<file path="src/rtl/dda_segment_gen.sv">
// Multi-axis DDA step generator: one active segment plus a one-deep shadow,
// each segment is a setup half-slot followed by NMAX pulse slots.
//
// Handshake: a command transfers on a rising edge where cmd_valid and cmd_ready
// are both 1; cmd_ready depends only on shadow occupancy and abort.
module dda_segment_gen #(
   parameter int AXES     = 4,
   parameter int NW       = 10,
   parameter int NMAX     = 50,
   parameter int HALF_DIV = 200,
   parameter int PW       = 32
) (
   input  logic                 clk,
   input  logic                 rst_n,
   input  logic [AXES*NW-1:0]   cmd,
   input  logic                 cmd_valid,
   output logic                 cmd_ready,
   input  logic                 abort,
   input  logic                 pos_clr,
   output logic [AXES-1:0]      pulse,
   output logic [AXES-1:0]      dir,
   output logic [AXES*PW-1:0]   pos,
   output logic                 busy,
   output logic                 seg_done,
   output logic                 underrun,
   output logic [1:0]           dbg_state
);
   localparam int MW = NW - 1;
   localparam int AW = $clog2(2*NMAX + 1);
   localparam int HW = $clog2(2*NMAX + 1);
   localparam int CW = (HALF_DIV > 1) ? $clog2(HALF_DIV) : 1;
   localparam logic [AW-1:0] NMAX_A = AW'(NMAX);

   typedef enum logic [1:0] {IDLE = 2'd0, SETUP = 2'd1, RUN = 2'd2} state_t;

   state_t             state, state_nxt;
   logic [CW-1:0]      presc;
   logic [HW-1:0]      half;
   logic [AW-1:0]      acc     [AXES];
   logic [AW-1:0]      acc_sum [AXES];
   logic [AW-1:0]      mag     [AXES];
   logic [AW-1:0]      sh_mag  [AXES];
   logic [AW-1:0]      cmd_mag [AXES];
   logic [AXES-1:0]    cmd_dir;
   logic [AXES-1:0]    sh_dir;
   logic               sh_full;
   logic [PW-1:0]      pos_q   [AXES];
   logic [AXES-1:0]    pulse_nxt;
   logic               accept, half_end, seg_end, slot_start;
   logic               load, load_sh, load_cmd, to_shadow;

   function automatic logic [AW-1:0] clamp_mag(input logic [MW-1:0] m);
      if (int'(m) > NMAX) return NMAX_A;
      return AW'(m);
   endfunction

   assign cmd_ready  = !sh_full && !abort;
   assign accept     = cmd_valid && cmd_ready;
   assign half_end   = (presc == CW'(HALF_DIV - 1));
   assign seg_end    = (state == RUN) && half_end && (half == HW'(2*NMAX - 1));
   // Odd half-slot ends open the next slot; the SETUP end opens slot 0.
   assign slot_start = half_end && ((state == SETUP) || ((state == RUN) && half[0] && !seg_end));
   assign load_sh    = seg_end && sh_full;
   assign load_cmd   = accept && ((state == IDLE) || seg_end);
   assign load       = !abort && (load_sh || load_cmd);
   assign to_shadow  = accept && !load_cmd;
   assign busy       = (state != IDLE);
   assign dbg_state  = state;

   always_comb begin
      pulse_nxt = pulse;
      for (int i = 0; i < AXES; i++) begin
         acc_sum[i] = acc[i] + mag[i];
         cmd_mag[i] = clamp_mag(cmd[i*NW +: MW]);
         cmd_dir[i] = cmd[i*NW + NW - 1];
      end
      if (abort) begin
         pulse_nxt = '0;
      end else if (slot_start) begin
         for (int i = 0; i < AXES; i++) pulse_nxt[i] = (acc_sum[i] >= NMAX_A);
      end else if ((state == RUN) && half_end && !half[0]) begin
         pulse_nxt = '0;
      end
   end

   always_comb begin
      state_nxt = state;
      if (abort) begin
         state_nxt = IDLE;
      end else begin
         case (state)
            IDLE:    if (load) state_nxt = SETUP;
            SETUP:   if (half_end) state_nxt = RUN;
            RUN:     if (seg_end) state_nxt = load ? SETUP : IDLE;
            default: state_nxt = IDLE;
         endcase
      end
   end

   always_ff @(posedge clk or negedge rst_n) begin
      if (!rst_n) state <= IDLE;
      else        state <= state_nxt;
   end

   always_ff @(posedge clk or negedge rst_n) begin
      if (!rst_n) begin
         presc    <= '0;
         half     <= '0;
         pulse    <= '0;
         dir      <= '0;
         sh_dir   <= '0;
         sh_full  <= 1'b0;
         seg_done <= 1'b0;
         underrun <= 1'b0;
         for (int i = 0; i < AXES; i++) begin
            acc[i]    <= '0;
            mag[i]    <= '0;
            sh_mag[i] <= '0;
         end
      end else begin
         pulse <= pulse_nxt;
         if (abort) begin
            presc    <= '0;
            half     <= '0;
            sh_full  <= 1'b0;
            seg_done <= 1'b0;
            underrun <= 1'b0;
         end else begin
            seg_done <= seg_end;
            underrun <= seg_end && !load;
            if (load || (state == IDLE) || half_end) presc <= '0;
            else                                     presc <= presc + CW'(1);
            if (load || (state == SETUP))            half <= '0;
            else if ((state == RUN) && half_end)     half <= half + HW'(1);
            if (load) begin
               dir <= load_sh ? sh_dir : cmd_dir;
               for (int i = 0; i < AXES; i++) begin
                  acc[i] <= NMAX_A - AW'(1);
                  mag[i] <= load_sh ? sh_mag[i] : cmd_mag[i];
               end
            end else if (slot_start) begin
               for (int i = 0; i < AXES; i++)
                  acc[i] <= (acc_sum[i] >= NMAX_A) ? acc_sum[i] - NMAX_A : acc_sum[i];
            end
            if (load_sh) begin
               sh_full <= 1'b0;
            end else if (to_shadow) begin
               sh_full <= 1'b1;
               sh_dir  <= cmd_dir;
               for (int i = 0; i < AXES; i++) sh_mag[i] <= cmd_mag[i];
            end
         end
      end
   end

   // Position follows the rising edge of each pulse; clear wins over a step.
   always_ff @(posedge clk or negedge rst_n) begin
      if (!rst_n) begin
         for (int i = 0; i < AXES; i++) pos_q[i] <= '0;
      end else begin
         for (int i = 0; i < AXES; i++) begin
            if (pos_clr)                         pos_q[i] <= '0;
            else if (pulse_nxt[i] && !pulse[i])  pos_q[i] <= dir[i] ? pos_q[i] - PW'(1) : pos_q[i] + PW'(1);
         end
      end
   end

   always_comb begin
      pos = '0;
      for (int i = 0; i < AXES; i++) pos[i*PW +: PW] = pos_q[i];
   end
endmodule

</file>
<file path="config.mk">
export PLATFORM = ihp-sg13g2
export DESIGN_NAME = dda_segment_gen
export DESIGN_NICKNAME = d
export VERILOG_FILES = /design/src/rtl/dda_segment_gen.sv
export SDC_FILE = /design/constraint.sdc
export NUM_CORES = 1
export LEC_CHECK = 0
export BUFFER_PORTS_ARGS = -buffer_cell sg13g2_buf_2
export CAP_MARGIN = 10
export CORE_MARGIN = 22
export CORE_UTILIZATION = 35
export CTS_CLUSTER_SIZE = 6
export DETAILED_ROUTE_END_ITERATION = 12
export GPL_ROUTABILITY_DRIVEN = 0
export PLACE_DENSITY_LB_ADDON = 0.2
export SLEW_MARGIN = 20
export SYNTH_ARGS = -nofsm -noshare
export SYNTH_HDL_FRONTEND = slang
export SYNTH_SLANG_ARGS = --single-unit
</file>
<file path="constraint.sdc">
create_clock -name clk -period 1.92 [get_ports clk]
set_clock_uncertainty 0.1 [all_clocks]
set_input_delay 0.096 -clock clk [delete_from_list [all_inputs] [get_ports clk]]
set_output_delay 0.096 -clock clk [all_outputs]
set_load 0.02 [all_outputs]
</file>
<file path="ihp-sg13g2_excerpts/config.mk">
# Some lines of ihp-sg13g2/config.mk
# The design's config.mk overrides what is set with ?=.
export DONT_USE_CELLS += \
sg13g2_lgcp_1 \
sg13g2_sighold \
sg13g2_slgcp_1 \
sg13g2_dfrbp_2
export IO_PLACER_V ?= Metal2
export IO_PLACER_H ?= Metal3
export CORE_MARGIN ?= 17.5
export PLACE_DENSITY ?= 0.65
export MIN_ROUTING_LAYER    ?= Metal2
export MAX_ROUTING_LAYER    ?= Metal5
</file>
<file path="ihp-sg13g2_excerpts/tech.lef">
# Some lines of ihp-sg13g2/lef/sg13g2_tech.lef
LAYER Metal1
  TYPE ROUTING ;
  DIRECTION HORIZONTAL ;
  PITCH 0.42 ;
  WIDTH 0.16 ;
END Metal1
LAYER Metal2
  TYPE ROUTING ;
  DIRECTION VERTICAL ;
  PITCH 0.48 ;
  WIDTH 0.20 ;
END Metal2
LAYER Metal3
  TYPE ROUTING ;
  DIRECTION HORIZONTAL ;
  PITCH 0.42 ;
  WIDTH 0.20 ;
END Metal3
LAYER Metal4
  TYPE ROUTING ;
  DIRECTION VERTICAL ;
  PITCH 0.48 ;
  WIDTH 0.20 ;
END Metal4
LAYER Metal5
  TYPE ROUTING ;
  DIRECTION HORIZONTAL ;
  PITCH 0.42 ;
  WIDTH 0.20 ;
END Metal5
# Some lines of ihp-sg13g2/lef/sg13g2_stdcell.lef
SITE CoreSite
  CLASS CORE ;
  SIZE 0.48 BY 3.78 ;
END CoreSite
</file>
<file path="ihp-sg13g2_excerpts/setRC.tcl">
# Some lines of ihp-sg13g2/setRC.tcl
# Resistance in kohm and capacitance in pF, per um of wire. Final timing uses extracted values instead.
set_layer_rc -layer Metal2 -resistance 2.53519E-03 -capacitance 1.69121E-04
set_layer_rc -layer Metal3 -resistance 1.54329E-03 -capacitance 1.82832E-04
set_layer_rc -layer Metal4 -resistance 6.31424E-04 -capacitance 1.66454E-04
set_layer_rc -layer Metal5 -resistance 6.84051E-04 -capacitance 8.57431E-05
set_wire_rc -signal -resistance 2.07259E-03 -capacitance 1.73072E-04
set_wire_rc -clock -resistance 2.48603E-03 -capacitance 1.44812E-04
</file>
<file path="ihp-sg13g2_excerpts/cells.lib">
/* Parts of the Liberty data used for synthesis and timing (excerpt, values as in the source).
   Cells: for some kinds of gate, the type with the most instances after synthesis of the first run.
   Some cells of the worst setup path after layout of the first run are included. Delay tables are
   given for some arcs of that path, cut to the rows and columns near its slews and loads. Where
   several tables fit an arc's edges, the slowest sets its delay; tables that set no delay on this
   path are left out. Everything else is left out. */
/* ihp-sg13g2/lib/sg13g2_stdcell_typ_1p20V_25C.lib */
library (sg13g2_stdcell_typ_1p20V_25C) {
  delay_model : table_lookup;
  capacitive_load_unit (1,pf);
  leakage_power_unit : "1pW";
  time_unit : "1ns";
  voltage_unit : "1V";
  input_threshold_pct_fall : 50;
  input_threshold_pct_rise : 50;
  nom_temperature : 25;
  nom_voltage : 1.2;
  output_threshold_pct_fall : 50;
  output_threshold_pct_rise : 50;
  slew_lower_threshold_pct_fall : 20;
  slew_lower_threshold_pct_rise : 20;
  slew_upper_threshold_pct_fall : 80;
  slew_upper_threshold_pct_rise : 80;
  operating_conditions (sg13g2_stdcell_typ_1p20V_25C) {
    process : 1;
    temperature : 25;
    voltage : 1.2;
  }
  lu_table_template (TIMING_DELAY_7x7ds1) {
    variable_1 : input_net_transition;
    variable_2 : total_output_net_capacitance;
  }
  cell (sg13g2_a21oi_2) {
    area : 14.5152;
    pin (Y) {
      direction : "output";
      function : "!((A1*A2)+B1)";
      max_capacitance : 0.6;
      timing () {
        related_pin : "B1";
        timing_sense : negative_unate;
        timing_type : combinational;
        when : "(A1 * !A2)";
        cell_rise (TIMING_DELAY_7x7ds1) {
          index_1 ("0.0186, 0.0966");
          index_2 ("0.001, 0.0468");
          values ( \
            "0.0401992, 0.177198", \
            "0.0660543, 0.212434" \
          );
        }
      }
    }
    pin (A1) {
      direction : "input";
      capacitance : 0.00581304;
    }
    pin (A2) {
      direction : "input";
      capacitance : 0.00608028;
    }
    pin (B1) {
      direction : "input";
      capacitance : 0.00564011;
    }
  }
  cell (sg13g2_buf_1) {
    area : 7.2576;
    cell_leakage_power : 110.317;
    pin (X) {
      direction : "output";
      function : "A";
      max_capacitance : 0.3;
    }
    pin (A) {
      direction : "input";
      capacitance : 0.00226339;
    }
  }
  cell (sg13g2_buf_2) {
    area : 9.072;
    pin (X) {
      direction : "output";
      function : "A";
      max_capacitance : 0.6;
      timing () {
        related_pin : "A";
        timing_sense : positive_unate;
        timing_type : combinational;
        cell_rise (TIMING_DELAY_7x7ds1) {
          index_1 ("0.0966, 0.174, 0.3294");
          index_2 ("0.001, 0.0468, 0.078");
          values ( \
            "0.0935084, 0.164723, 0.20844", \
            "0.117733, 0.190429, 0.234213", \
            "0.152792, 0.229717, 0.272788" \
          );
        }
      }
    }
    pin (A) {
      direction : "input";
      capacitance : 0.00261926;
    }
  }
  cell (sg13g2_dfrbpq_1) {
    area : 48.9888;
    cell_leakage_power : 510.516;
    pin (Q) {
      direction : "output";
      function : "IQ";
      max_capacitance : 0.3;
      timing () {
        related_pin : "CLK";
        timing_sense : non_unate;
        timing_type : rising_edge;
        cell_fall (TIMING_DELAY_7x7ds1) {
          index_1 ("0.0186, 0.0966");
          index_2 ("0.001, 0.0234");
          values ( \
            "0.154285, 0.209118", \
            "0.191894, 0.246853" \
          );
        }
      }
    }
    pin (CLK) {
      direction : "input";
      capacitance : 0.00276968;
    }
    pin (D) {
      direction : "input";
      capacitance : 0.00141962;
    }
    pin (RESET_B) {
      direction : "input";
      capacitance : 0.00508666;
    }
    ff (IQ,IQN) {
      clear : "RESET_B'";
      clocked_on : "CLK";
      next_state : "D";
    }
  }
  cell (sg13g2_nor2_1) {
    area : 7.2576;
    cell_leakage_power : 82.9235;
    pin (Y) {
      direction : "output";
      function : "!(A+B)";
      max_capacitance : 0.3;
      timing () {
        related_pin : "B";
        timing_sense : negative_unate;
        timing_type : combinational;
        cell_fall (TIMING_DELAY_7x7ds1) {
          index_1 ("0.0186, 0.0966");
          index_2 ("0.001, 0.0234");
          values ( \
            "0.0219387, 0.0737406", \
            "0.0431965, 0.119781" \
          );
        }
      }
    }
    pin (A) {
      direction : "input";
      capacitance : 0.00304068;
    }
    pin (B) {
      direction : "input";
      capacitance : 0.00291906;
    }
  }
  cell (sg13g2_o21ai_1) {
    area : 9.072;
    pin (Y) {
      direction : "output";
      function : "!((A1+A2)*B1)";
      max_capacitance : 0.3;
      timing () {
        related_pin : "A2";
        timing_sense : negative_unate;
        timing_type : combinational;
        cell_fall (TIMING_DELAY_7x7ds1) {
          index_1 ("0.0186, 0.0966, 0.174");
          index_2 ("0.001, 0.0234, 0.039");
          values ( \
            "0.0393224, 0.133673, 0.19786", \
            "0.0625656, 0.168741, 0.233757", \
            "0.0752713, 0.197652, 0.26575" \
          );
        }
      }
    }
    pin (A1) {
      direction : "input";
      capacitance : 0.00337155;
    }
    pin (A2) {
      direction : "input";
      capacitance : 0.0033406;
    }
    pin (B1) {
      direction : "input";
      capacitance : 0.00320963;
    }
  }
}
</file>
; Word-level counts from Yosys, hierarchy flattened
; Cells that the tools add are included.
; W data, S select, Z words.
[totals]
reg_bits = 244
input_bits = 45
out_inout_bits = 142
word_cells = 160
[classes]
add_sub_neg = 18
n_lt_le_gt_ge = 8
eq_ne = 7
mux = 54
bitwise_logic = 2
n_reduce_logical = 46
[op_table]
columns = cell, n
row1 = $mux W32, 12
row2 = $mux W7, 19
row3 = $add A32 B1 Y32 const B, 4
row4 = $sub A32 B1 Y32 const B, 4
row5 = $mux W28, 2
row6 = $gt A9 B6 Y1 const B, 4
row7 = $add A7 B7 Y7, 4
row8 = $ge A7 B6 Y1 const B, 4
row9 = $sub A7 B6 Y7 const B, 4
row10 = $logic_and A1 B1 Y1, 17
row11 = $mux W4, 4
row12 = $mux W8, 2
row13 = $reduce_bool A2 Y1, 6
row14 = $logic_not A1 Y1, 10
row15 = $mux W1, 10
row16 = $ne A3 B3 Y1 const B, 3
row17 = $add A8 B1 Y8 const B, 1
row18 = $eq A8 B8 Y1 const B, 1
row19 = $mux W2, 4
row20 = $add A7 B1 Y7 const B, 1
row21 = $eq A7 B7 Y1 const B, 1
row22 = $logic_or A1 B1 Y1, 6
row23 = $pmux W2 S3, 1
row24 = $reduce_and A3 Y1, 2
row25 = 6 further kinds, 9

; Depth between registers and ports, before layout
; Gate-level depths: netlist of the first run.
[depth]
ltp_word = 12
mapped_depth = 17

; Worst setup path before layout of the first run
; No wires, ideal clock.
[synth_path]
kind = register to register
startpoint = reg mag[8] in the netlist's numbering
endpoint = reg pos_q (netlist bit pos[77])
setup_ps = 122
t_arrival_ps = 1806
slack_ps = -109
path_stages_with_launch = 18
path_buffers = 7
synth_period_minus_slack_ps = 2029
path_cell_list = dfrbpq_1 > buf_2 > a21o_1 > buf_2 > a221oi_1 > nor3_1 > o21ai_1 > buf_4 > mux2_1 > buf_2 > o21ai_1 > buf_4 > and2_1 > buf_4 > buf_4 > o21ai_1 > xor2_1 > nor2_1
[synth_between]
elab_chain_cells = 6
[synth_rtl]
columns = item, line_no
row1 = start: declaration, 41  ; logic [AW-1:0] mag [AXES];
row2 = start signal: indexed assignment, 139  ; mag[i] <= load_sh ? sh_mag[i] : cmd_mag[i];
row3 = $add A7 B7 Y7, 73  ; acc_sum[i] = acc[i] + mag[i];
row4 = $ge A7 B6 Y1, 80  ; for (int i = 0; i < AXES; i++) pulse_nxt[i] = (acc_sum[i] >= NMAX_A);
row5 = $mux W4, 79  ; end else if (slot_start) begin
row6 = $mux W4, 77  ; if (abort) begin
row7 = $logic_and A1 B1 Y1, 163  ; else if (pulse_nxt[i] && !pulse[i]) pos_q[i] <= dir[i] ? pos_q[i] - PW'(1) : pos_q[i] + PW'(1);
row8 = $reduce_bool A2 Y1 (no line), --
row9 = end signal: indexed assignment, 163
row10 = end: declaration, 47  ; logic [PW-1:0] pos_q [AXES];
; Every way passes these cells.
; A chain may end at the register's enable or synchronous reset.

; Worst setup path in the final report of the first run
[layout_path]
startpoint = reg acc[7] in the netlist's numbering
endpoint = reg pos_q (netlist bit pos[85])
[layout_between]
elab_chain_cells = 6
[layout_rtl]
columns = item, line_no
row1 = start: declaration, 39  ; logic [AW-1:0] acc [AXES];
row2 = start signal: indexed assignment, 138  ; acc[i] <= NMAX_A - AW'(1);
row3 = start signal: indexed assignment, 143  ; acc[i] <= (acc_sum[i] >= NMAX_A) ? acc_sum[i] - NMAX_A : acc_sum[i];
row4 = $add A7 B7 Y7, 73
row5 = $ge A7 B6 Y1, 80
row6 = $mux W4, 79
row7 = $mux W4, 77
row8 = $logic_and A1 B1 Y1, 163
row9 = $reduce_bool A2 Y1 (no line), --
; Every way passes these cells.

; Cells and area after synthesis of the first run, for the excerpt's cell types
[synth_cells_by_type]
columns = cell, n, area_um2
row1 = nor2_1, 314, 2278.9
row2 = buf_1, 245, 1778.1
row3 = dfrbpq_1, 236, 11561.4
row4 = o21ai_1, 185, 1678.3
row5 = buf_2, 39, 353.8
row6 = a21oi_2, 5, 72.6
row7 = other types (29), 1338, 14227.2
row8 = total, 2362, 31950.3

; Slew, load and delay along the final worst setup path of the first run
; With extracted wires. A load is pins plus wire; the timer also models wire resistance, so a delay can differ from the table's value at that load.
[layout_launch]
kind = register to register
launch_clock_arrival_ns = 0.2721
[layout_path_arcs]
columns = cell, arc, edges, wire_delay_in_ns, input_slew_ns, load_cap_pF, arc_delay_ns, out_arrival_ns
row1 = dfrbpq_1, CLK->Q, rise->fall, 0.0000, 0.0227, 0.0072, 0.1714, 0.4435
row2 = a21o_1, A2->X, fall->fall, 0.0000, 0.0311, 0.0085, 0.1273, 0.5708
row3 = a221oi_1, B1->Y, fall->rise, 0.0001, 0.0422, 0.0119, 0.2018, 0.7726
row4 = buf_2, A->X, rise->rise, 0.0001, 0.2087, 0.0084, 0.1374, 0.9101
row5 = o21ai_1, A2->Y, rise->fall, 0.0001, 0.0366, 0.0073, 0.0719, 0.9821
row6 = o21ai_1, B1->Y, fall->rise, 0.0001, 0.0754, 0.0160, 0.1050, 1.0872
row7 = buf_2, A->X, rise->rise, 0.0002, 0.1884, 0.0075, 0.1314, 1.2188
row8 = mux2_1, S->X, rise->fall, 0.0001, 0.0344, 0.0075, 0.1646, 1.3834
row9 = o21ai_1, B1->Y, fall->rise, 0.0001, 0.0468, 0.0090, 0.0649, 1.4484
row10 = buf_2, A->X, rise->rise, 0.0001, 0.1223, 0.0252, 0.1391, 1.5875
row11 = nand3b_1, B->Y, rise->fall, 0.0005, 0.0632, 0.0101, 0.1278, 1.7158
row12 = buf_8, A->X, fall->fall, 0.0001, 0.1088, 0.0556, 0.1233, 1.8392
row13 = buf_1, A->X, fall->fall, 0.0014, 0.0376, 0.0078, 0.0775, 1.9182
row14 = a21oi_2, B1->Y, fall->rise, 0.0001, 0.0335, 0.0069, 0.0630, 1.9812
row15 = xnor2_1, B->Y, rise->rise, 0.0001, 0.0570, 0.0045, 0.0944, 2.0757
row16 = nor2_1, B->Y, rise->fall, 0.0000, 0.0743, 0.0023, 0.0412, 2.1170
[layout_path_end]
t_arrival_ns = 2.1170
required_ns = 1.9769
slack_ns = -0.1401

==> impl_metrics.toml, run 1 <==
[sta]
setup-violations-final = 130
fin_setup_tns_ns = -8.30
hold_violation_count_in_the_final_report = 0
post-route-period-util = 1.07
worst_slew_pin_slew_ns = 0.397
final_period_minus_worst_setup_slack_ns = 2.06
fmax_mhz = 485
drv_fanout = 0
relSlewSlack = 0.842
final_max_slew_viol_count = 0
grt_setup_unrepaired = "yes"
fin_ws_ns = -0.140

[synth]
ys_seq_elements = 236
average_cell_area_after_synthesis_sq_um = 13.5
synth_seq_area_share = 0.362
post_synth_instance_area_sq_um = 32000
mappedNetlistNets = 2407
syn-instance-count = 2362
ys.warnings.count = 1
ys_types = 35

[critical_path]
critical_path_arrival_ns = 2.12
worstPathCellList = "a21o_1 -> a221oi_1 -> buf_2 -> o21ai_1 -> o21ai_1 -> buf_2 -> mux2_1 -> o21ai_1 -> buf_2 -> nand3b_1 -> buf_8 -> buf_1 -> a21oi_2 -> xnor2_1 -> nor2_1"
timing.critical_path.from = "acc[7]"
timing.critical_path.slowest_stage_cell = "sg13g2_a221oi_1"
r2r_slack_ns = -0.14
criticalPathCategory = "reg2reg"
worst_ep_required_time_ns = 1.98
crit_path_largest_cell_delay_ns = 0.20
worst_r2r_path_depth = 15
timing.rr.start = "acc[7]"
setup.worst_path.start_class = "flop"
rr_endpoint = "pos[85]"
critPathCaptureType = "flop"
critical_path.max_fanout = 8

[floorplan]
die-width_um = 346
core_area_sq_um = 90200
num_io_pins = 187
fp-row-count = 79
die-height_um = 346
tapcell.inserted = 0
floorplan.initialDensity = 0.354
die_area_sq_um = 120000

[worst_hold_path]
whs_endpoint = "sh_mag[2]"
timing.hold.worst.start = "cmd[36]"
worstHoldPathType = "in2reg"
hold_path_depth = 4

[layout]
most-common-layout-cells = "sg13g2_buf_1 (398), sg13g2_nor2_1 (274), sg13g2_buf_2 (240)"
final_net_count = 2875
insertedDiodeCount = 0
syn_to_final_growth_pct = 22.0
finalInstanceArea_sq_um = 39000
layout.filler_cells = 5706
post_route_cells_drive_above_1_share = 0.171
most_common_library_cell_in_the_layout_ignoring_fill_and_taps = "sg13g2_buf_1"

[clock_network]
clk_path_buf_depth = 3
cts.sink_count = 236
clockRootBuffer = "sg13g2_buf_16"
cts-htree-levels = 3
cts_buffers = 49
clock_tree_from_tritoncts = "done"
clock_latency_ns = 0.28
clk_pin_slew_worst_paths_ns = 0.02

[status]
violations_in_the_final_reports = "setup timing"
run_status = "finished, violations left"

[place]
hpwl_um = 58900
buffer_ports.inserted = 186
post_dp_cell_area_sq_um = 34500

[grt]
antenna_found_initial = 0
grt_remaining_overflow = 0
grt_pass1_vias = 17400
track_usage = 0.0793
grt_max_degree = 9
grt_first_pass_wirelength_um = 116000

[route]
detail_route.first_pass.iterations = 4
routed_via_density = 6.07
drc = 0
finalWirelength_um = 75500
ant_nets = 0
drt_iter0_drc = 780
vias = 17200
avgRoutedWirePerCell_um = 26.7

[power_and_ir_drop]
powerDensity_nw_per_um2 = 378
leakagePower_uw = 3.40
max-vdd-ir-drop_uv = 10100

[job]
max_cap_violations = 0
-- stage by stage --
| step | util | hold slack [ns] | power [uW] | std cells | setup WS [ns] |
|---|---|---|---|---|---|
| floorplan | - | 0.0930 | 8400 | 2362 | -0.0684 |
| global placement | 0.383 | 0.160 | 8930 | 2653 | -0.0695 |
| detailed placement | 0.383 | 0.162 | 8960 | 2653 | -0.0915 |
| CTS | 0.422 | 0.000233 | 14700 | 2795 | -0.0594 |
| global route | 0.432 | 0.0196 | 15300 | 2829 | -0.277 |
| finish | 0.432 | 0.0532 | 14700 | 2829 | -0.140 |
-- sequential cells by signal, indices dropped and copies added, names as in the netlist --
register / count
pos: 128
pulse: 4
presc: 8
sh_mag: 24
underrun: 1
seg_done: 1
sh_dir: 4
sh_full: 1
mag: 24
half: 7
dir: 4
dbg_state: 2
acc: 28
-- metal layers --
layer	track usage	routed length, um	share of wire
Metal5	0	5	0.000066
Metal4	0.000738	1470	0.019
Metal3	0.133	34800	0.46
Metal2	0.189	39200	0.52
-- power by group --
group / internal (uW) / switching (uW) / total (uW)
Combinational: 1060 / 1220 / 2280
Sequential: 6900 / 120 / 7020
Clock: 3710 / 1740 / 5450
-- kinds of logic after synthesis --
logic type | share of synthesized area
xor gates and xnor gates | 0.0886
muxes | 0.0284
AOI/OAI and AO/OA | 0.121
and+or+nand+nor | 0.303
DFF | 0.362
buffers and inverters | 0.0968
-- synthesized netlist by cell type, drive strengths merged --
library cell,n,area [sq um]
dfrbpq,236,11600
a21o,25,318
nor4,47,555
nand2b,39,354
nor2b,51,463
xnor2,114,1650
or2,37,336
inv,70,381
nand3b,14,178
and2,47,426
nand4,39,425
a21oi,130,1210
nor2,318,2320
xor2,81,1180
and4,25,363
nand3,119,1080
and3,28,356
nand2,228,1670
a22oi,35,380
a221oi,20,290
o21ai,185,1680
or4,20,290
mux2,50,907
buf,319,2710
nor3,63,586
or3,22,279
-- worst max-delay path by stage --
stage | end | cells after the start
final | pos[85] | 15
after global routing | pos[91] | 15
after CTS | pos[91] | 15
after detailed placement | pos[71] | 12
after global placement | pos[71] | 12
after floorplan | pos[77] | 17
-- worst max-delay path, delay by kind of cell (launching register included) --
kind	cells	cell delay (ns)
XOR/XNOR	1	0.09
buffers and inverters	5	0.61
AO/OA/AOI/OAI	6	0.62
flip-flops	1	0.17
multiplexers	1	0.16
AND/OR/NAND/NOR	2	0.17
-- layout make-up --
type,instances,area [sq um],area share
multi-input combinational,1737,17800,0.456
sequential,236,11600,0.297
timing repair buffer,736,7010,0.180
clock buffer,49,2220,0.0570
inverter,70,381,0.00977
clock inverter,1,10.9,0.000279
-- timing repair --
action | in CTS | in global routing
pin swaps | 33 | 95
setup buffers | 47 | 42
hold buffers | 45 | 0
gates resized for setup | 38 | 122
hold endpoints to repair | 41 | 0
endpoints found under the setup margin | 101 | 173
Power figures use the tool's default switching activity.
==> run 2: changes to the inputs <==
--- a/config.mk
+++ b/config.mk
@@ -8,7 +8,7 @@
 export BUFFER_PORTS_ARGS = -buffer_cell sg13g2_buf_2
 export CAP_MARGIN = 10
 export CORE_MARGIN = 22
-export CORE_UTILIZATION = 35
+export CORE_UTILIZATION = 40
 export CTS_CLUSTER_SIZE = 6
 export DETAILED_ROUTE_END_ITERATION = 12
 export GPL_ROUTABILITY_DRIVEN = 0
==> impl_metrics.toml, run 2 (same netlist as run 1, synthesis figures left out) <==
[status]
run_status = "finished, violations left"
violations_in_the_final_reports = "setup timing"

[power_and_ir_drop]
swShare = 0.207
netSwitchingPower_uw = 3030
p_int_uw = 11600
share_clk_of_total_power = 0.371
max-vdd-ir-drop_uv = 10800
power.total_uw = 14600
powerDensity_nw_per_um2 = 377
power.sequential.fraction = 0.479
leakagePower_uw = 2.73
comb_power_share = 0.150

[critical_path]
critical_path_arrival_ns = 2.08
worst_ep_required_time_ns = 1.97
timing.critical_path.from = "acc[21]"
critPathCaptureType = "flop"
timing.rr.start = "acc[21]"
setup.worst_path.start_class = "flop"
criticalPathCategory = "reg2reg"
critical_path.max_fanout = 5

[route]
ant_nets = 0
finalWirelength_um = 72300
metal2_length_um = 37200
route.metal4.wl_um = 2120
drc = 0
avgRoutedWirePerCell_um = 25.6
drt_iter0_drc = 760
routed_via_density = 6.06
highest_layer = "Metal4"
detail_route.first_pass.iterations = 4
vias = 17100
detailroute.wirelength.metal3_um = 33000

[clock_network]
cts_buffers = 49
clockRootBuffer = "sg13g2_buf_16"
clock_tree_from_tritoncts = "done"
clock_latency_ns = 0.27
cts.sink_count = 236
cts-htree-levels = 3
clk_pin_slew_worst_paths_ns = 0.02
clk_path_buf_depth = 3

[layout]
post_route_cells_drive_above_1_share = 0.171
finalInstanceArea_sq_um = 38900
insertedDiodeCount = 0
largest_register_ffs = 128
most_common_library_cell_in_the_layout_ignoring_fill_and_taps = "sg13g2_buf_1"
most-common-layout-cells = "sg13g2_buf_1 (403), sg13g2_nor2_1 (282), sg13g2_buf_2 (232)"
final_net_count = 2864
syn_to_final_growth_pct = 21.7
layout.filler_cells = 4707
finish.utilization = 0.492

[floorplan]
core_area_sq_um = 78900
fp-row-count = 74
tapcell.inserted = 0
die_area_sq_um = 107000
die-height_um = 327
floorplan.initialDensity = 0.405
num_io_pins = 187
die-width_um = 327

[sta]
final_max_slew_viol_count = 0
fmax_mhz = 492
post-route-period-util = 1.06
grt_setup_unrepaired = "yes"
fin_ws_ns = -0.112
fin_setup_tns_ns = -3.62
hold_violation_count_in_the_final_report = 0
worst_slew_pin_slew_ns = 0.389
final_period_minus_worst_setup_slack_ns = 2.03
relSlewSlack = 0.845
setup-violations-final = 98
drv_fanout = 0

[grt]
grt_max_degree = 9
antenna_found_initial = 0
grt_remaining_overflow = 0
track_usage = 0.0859
grt_first_pass_wirelength_um = 112000
grt_pass1_vias = 17200

[place]
hpwl_um = 55900
post_dp_cell_area_sq_um = 34300
place_ws_ns = -0.147
buffer_ports.inserted = 186

[worst_hold_path]
worstHoldPathType = "in2reg"
timing.hold.worst.start = "cmd[26]"

[job]
max_cap_violations = 0
==> run 2: cell types whose count changed in the layout (fill, tap and decap cells not counted), moves of 8 or more <==
cell,before,now
sg13g2_nor2_2,44,36
sg13g2_dfrbpq_1,224,214
sg13g2_nor2_1,274,282
sg13g2_dfrbpq_2,12,22
sg13g2_buf_2,240,232
sg13g2_buf_4,19,11
sg13g2_buf_8,28,36
==> run 2: worst paths after layout <==
path / slack, ns / end / depth (start not counted)
hold / removal: 0.03 / sh_mag[9] / 4
max in group asynchronous: 0.72 / pos[75] / 5
setup reg to reg: -0.11 / acc[22] / 14
setup / recovery: -0.11 / acc[22] / 14
hold reg to reg: 0.18 / sh_mag[3] / 2
min in group asynchronous: 0.34 / pos[36] / 2
==> run 2: what timing repair did <==
| action | CTS | global route |
|---|---|---|
| setup endpoints to repair | 84 | 172 |
| hold buffers | 39 | 0 |
| resized for setup | 25 | 165 |
| pin swaps | 28 | 108 |
| setup buffers | 38 | 64 |
| endpoints found under the hold margin | 40 | 0 |
==> run 2: per-stage QoR <==
step                hold WS, ns  instances
floorplan                0.0930       2362
global placement          0.159       2638
detailed placement        0.164       2638
CTS                     0.00126       2763
global route             0.0191       2818
finish                   0.0293       2818
==> run 2: cell type report <==
cell class	instances	area, sq um	share of cell area
repair buffers	725	6860	0.176
multi-input cells	1737	17800	0.458
clock buffers	49	2220	0.0572
inverters	70	385	0.00989
clock inverters	1	10.9	0.000280
flip-flops and latches	236	11600	0.298
==> run 2: worst max-delay path, cell delays in order (launching register included) <==
cell and delay, ns:
sg13g2_dfrbpq_2 0.20, sg13g2_a21o_1 0.13, sg13g2_a221oi_1 0.15, sg13g2_buf_2 0.13, sg13g2_buf_1 0.09, sg13g2_nor3_2 0.04
sg13g2_nor3_2 0.11, sg13g2_a22oi_1 0.13, sg13g2_o21ai_1 0.16, sg13g2_o21ai_1 0.14, sg13g2_buf_1 0.11, sg13g2_buf_8 0.08
sg13g2_xnor2_1 0.10, sg13g2_o21ai_1 0.11, sg13g2_nor2b_2 0.12
==> run 2: routing by layer <==
metal | vias up | GRT usage
Metal1 | 8970 | -
Metal2 | 7752 | 0.204
Metal3 | 357 | 0.145
Metal4 | 0 | 0.00136
Metal5 | - | 0
==> run 2: power by group through the flow <==
stage	logic [uW]	registers (uW)	clock network, uW
detailed placement	1860	7050	0
floorplan	1400	6990	0
global route	2420	7030	5700
global placement	1830	7050	0
finish	2200	7010	5440
CTS	1970	7010	5500
==> run 3: changes to the inputs <==
--- a/config.mk
+++ b/config.mk
@@ -12,6 +12,7 @@
 export CTS_CLUSTER_SIZE = 6
 export DETAILED_ROUTE_END_ITERATION = 12
 export GPL_ROUTABILITY_DRIVEN = 0
+export HOLD_SLACK_MARGIN = 0.12
 export PLACE_DENSITY_LB_ADDON = 0.2
 export SLEW_MARGIN = 20
 export SYNTH_ARGS = -nofsm -noshare
==> impl_metrics.toml, run 3 (same netlist as run 1, synthesis figures left out) <==
[sta]
final_period_minus_worst_setup_slack_ns = 2.03
fin_setup_tns_ns = -3.42
drv_fanout = 0
fmax_mhz = 492
fin_ws_ns = -0.112
relSlewSlack = 0.844
grt_setup_unrepaired = "yes"
worst_slew_pin_slew_ns = 0.392
post-route-period-util = 1.06
hold_violation_count_in_the_final_report = 0
setup-violations-final = 100
final_max_slew_viol_count = 0

[place]
hpwl_um = 55900
buffer_ports.inserted = 186

[critical_path]
worst_ep_required_time_ns = 1.97
critical_path_arrival_ns = 2.08
timing.critical_path.slowest_stage_cell = "sg13g2_dfrbpq_2"
worstPathCellList = "a21o_1 -> a221oi_1 -> buf_2 -> buf_1 -> nor3_2 -> nor3_2 -> a22oi_1 -> o21ai_1 -> o21ai_1 -> buf_1 -> buf_8 -> xnor2_1 -> o21ai_1 -> nor2b_2"
critical_path.most_common_cell = "sg13g2_o21ai_1"
setup.worst_path.start_class = "flop"
criticalPathCategory = "reg2reg"
r2r_slack_ns = -0.11
critical_path.max_fanout = 5
critPathCaptureType = "flop"
crit_path_largest_cell_delay_ns = 0.20

[route]
avgRoutedWirePerCell_um = 25.5
ant_nets = 0
routed_via_density = 6.06
detail_route.first_pass.iterations = 4
drc = 0
finalWirelength_um = 72500
vias = 17200
drt_iter0_drc = 722

[clock_network]
cts.sink_count = 236
cts-htree-levels = 3
clk_path_buf_depth = 3
clock_tree_from_tritoncts = "done"
cts_buffers = 49
clock_latency_ns = 0.27
clockRootBuffer = "sg13g2_buf_16"
clk_pin_slew_worst_paths_ns = 0.02

[power_and_ir_drop]
share_clk_of_total_power = 0.371
comb_power_share = 0.151
netSwitchingPower_uw = 3040
p_int_uw = 11600
swShare = 0.207
powerDensity_nw_per_um2 = 374
power.sequential.fraction = 0.478
power.total_uw = 14700
leakagePower_uw = 2.71
max-vdd-ir-drop_uv = 10800

[layout]
finish.utilization = 0.497
post_route_cells_drive_above_1_share = 0.170
largest_register_ffs = 128
final_net_count = 2885
most-common-layout-cells = "sg13g2_buf_1 (403), sg13g2_nor2_1 (282), sg13g2_buf_2 (232)"
most_common_library_cell_in_the_layout_ignoring_fill_and_taps = "sg13g2_buf_1"
insertedDiodeCount = 0
syn_to_final_growth_pct = 22.7

[job]
max_cap_violations = 0

[floorplan]
tapcell.inserted = 0
die-height_um = 327
core_area_sq_um = 78900
die-width_um = 327
die_area_sq_um = 107000
fp-row-count = 74
floorplan.initialDensity = 0.405
num_io_pins = 187

[grt]
antenna_found_initial = 0
grt_pass1_vias = 17300
grt_remaining_overflow = 0
grt_first_pass_wirelength_um = 113000
grt_max_degree = 9
track_usage = 0.0861

[status]
run_status = "finished, violations left"
violations_in_the_final_reports = "setup timing"

[worst_hold_path]
worstHoldPathType = "in2reg"
==> run 3: timing repair <==
item,CTS,global route
setup buffers,38,64
hold buffers,60,0
hold endpoints to repair,116,0
resized for setup,25,165
pin swaps,28,108
endpoints found under the setup margin,84,172
==> run 3: cell type report <==
type,count,area [sq um]
inverters,70,385
clock buffers,49,2220
repair buffers,746,7200
multi-input cells,1737,17800
flip-flops and latches,236,11600
clock inverters,1,10.9
fillers,4688,39700
==> run 3: metal layers <==
| layer | part of all wire | wire length, um | global-route usage |
|---|---|---|---|
| Metal5 | 0 | 0 | 0 |
| Metal4 | 0.028 | 2000 | 0.00136 |
| Metal3 | 0.46 | 33000 | 0.144 |
| Metal2 | 0.52 | 37500 | 0.205 |
==> run 3: metrics by stage <==
stage               hold slack [ns]  setup WS [ns]  area (sq um)  std cells
floorplan                    0.0930        -0.0684         32100       2362
detailed placement            0.164         -0.147         34300       2638
global route                  0.166         -0.277         39200       2839
CTS                           0.128        -0.0812         37900       2784
global placement              0.159        -0.0659         34300       2638
finish                        0.150         -0.112         39200       2839
==> run 3: final timing paths <==
check	start	endpoint	depth (start not counted)
hold / removal	cmd[37]	mag[0]	6
min in group asynchronous	rst_n	pos[36]	2
setup reg to reg	acc[21]	acc[22]	14
setup / recovery	acc[21]	acc[22]	14
hold reg to reg	sh_mag[3]	sh_mag[3]	2
max in group asynchronous	rst_n	pos[75]	5
==> run 3: power groups by stage <==
stage / clock network, uW / logic (uW) / registers [uW]
global placement: 0 / 1830 / 7050
CTS: 5500 / 1990 / 7010
finish: 5440 / 2210 / 7010
floorplan: 0 / 1400 / 6990
global route: 5700 / 2430 / 7030
detailed placement: 0 / 1860 / 7050
==> run 3: critical path, delay by kind of cell, from the launching register on <==
| family | cells | cell delay [ns] |
|---|---|---|
| AO/OA/AOI/OAI | 6 | 0.82 |
| XOR/XNOR | 1 | 0.10 |
| AND/OR/NAND/NOR | 3 | 0.27 |
| buffers and inverters | 4 | 0.41 |
| flip-flops | 1 | 0.20 |
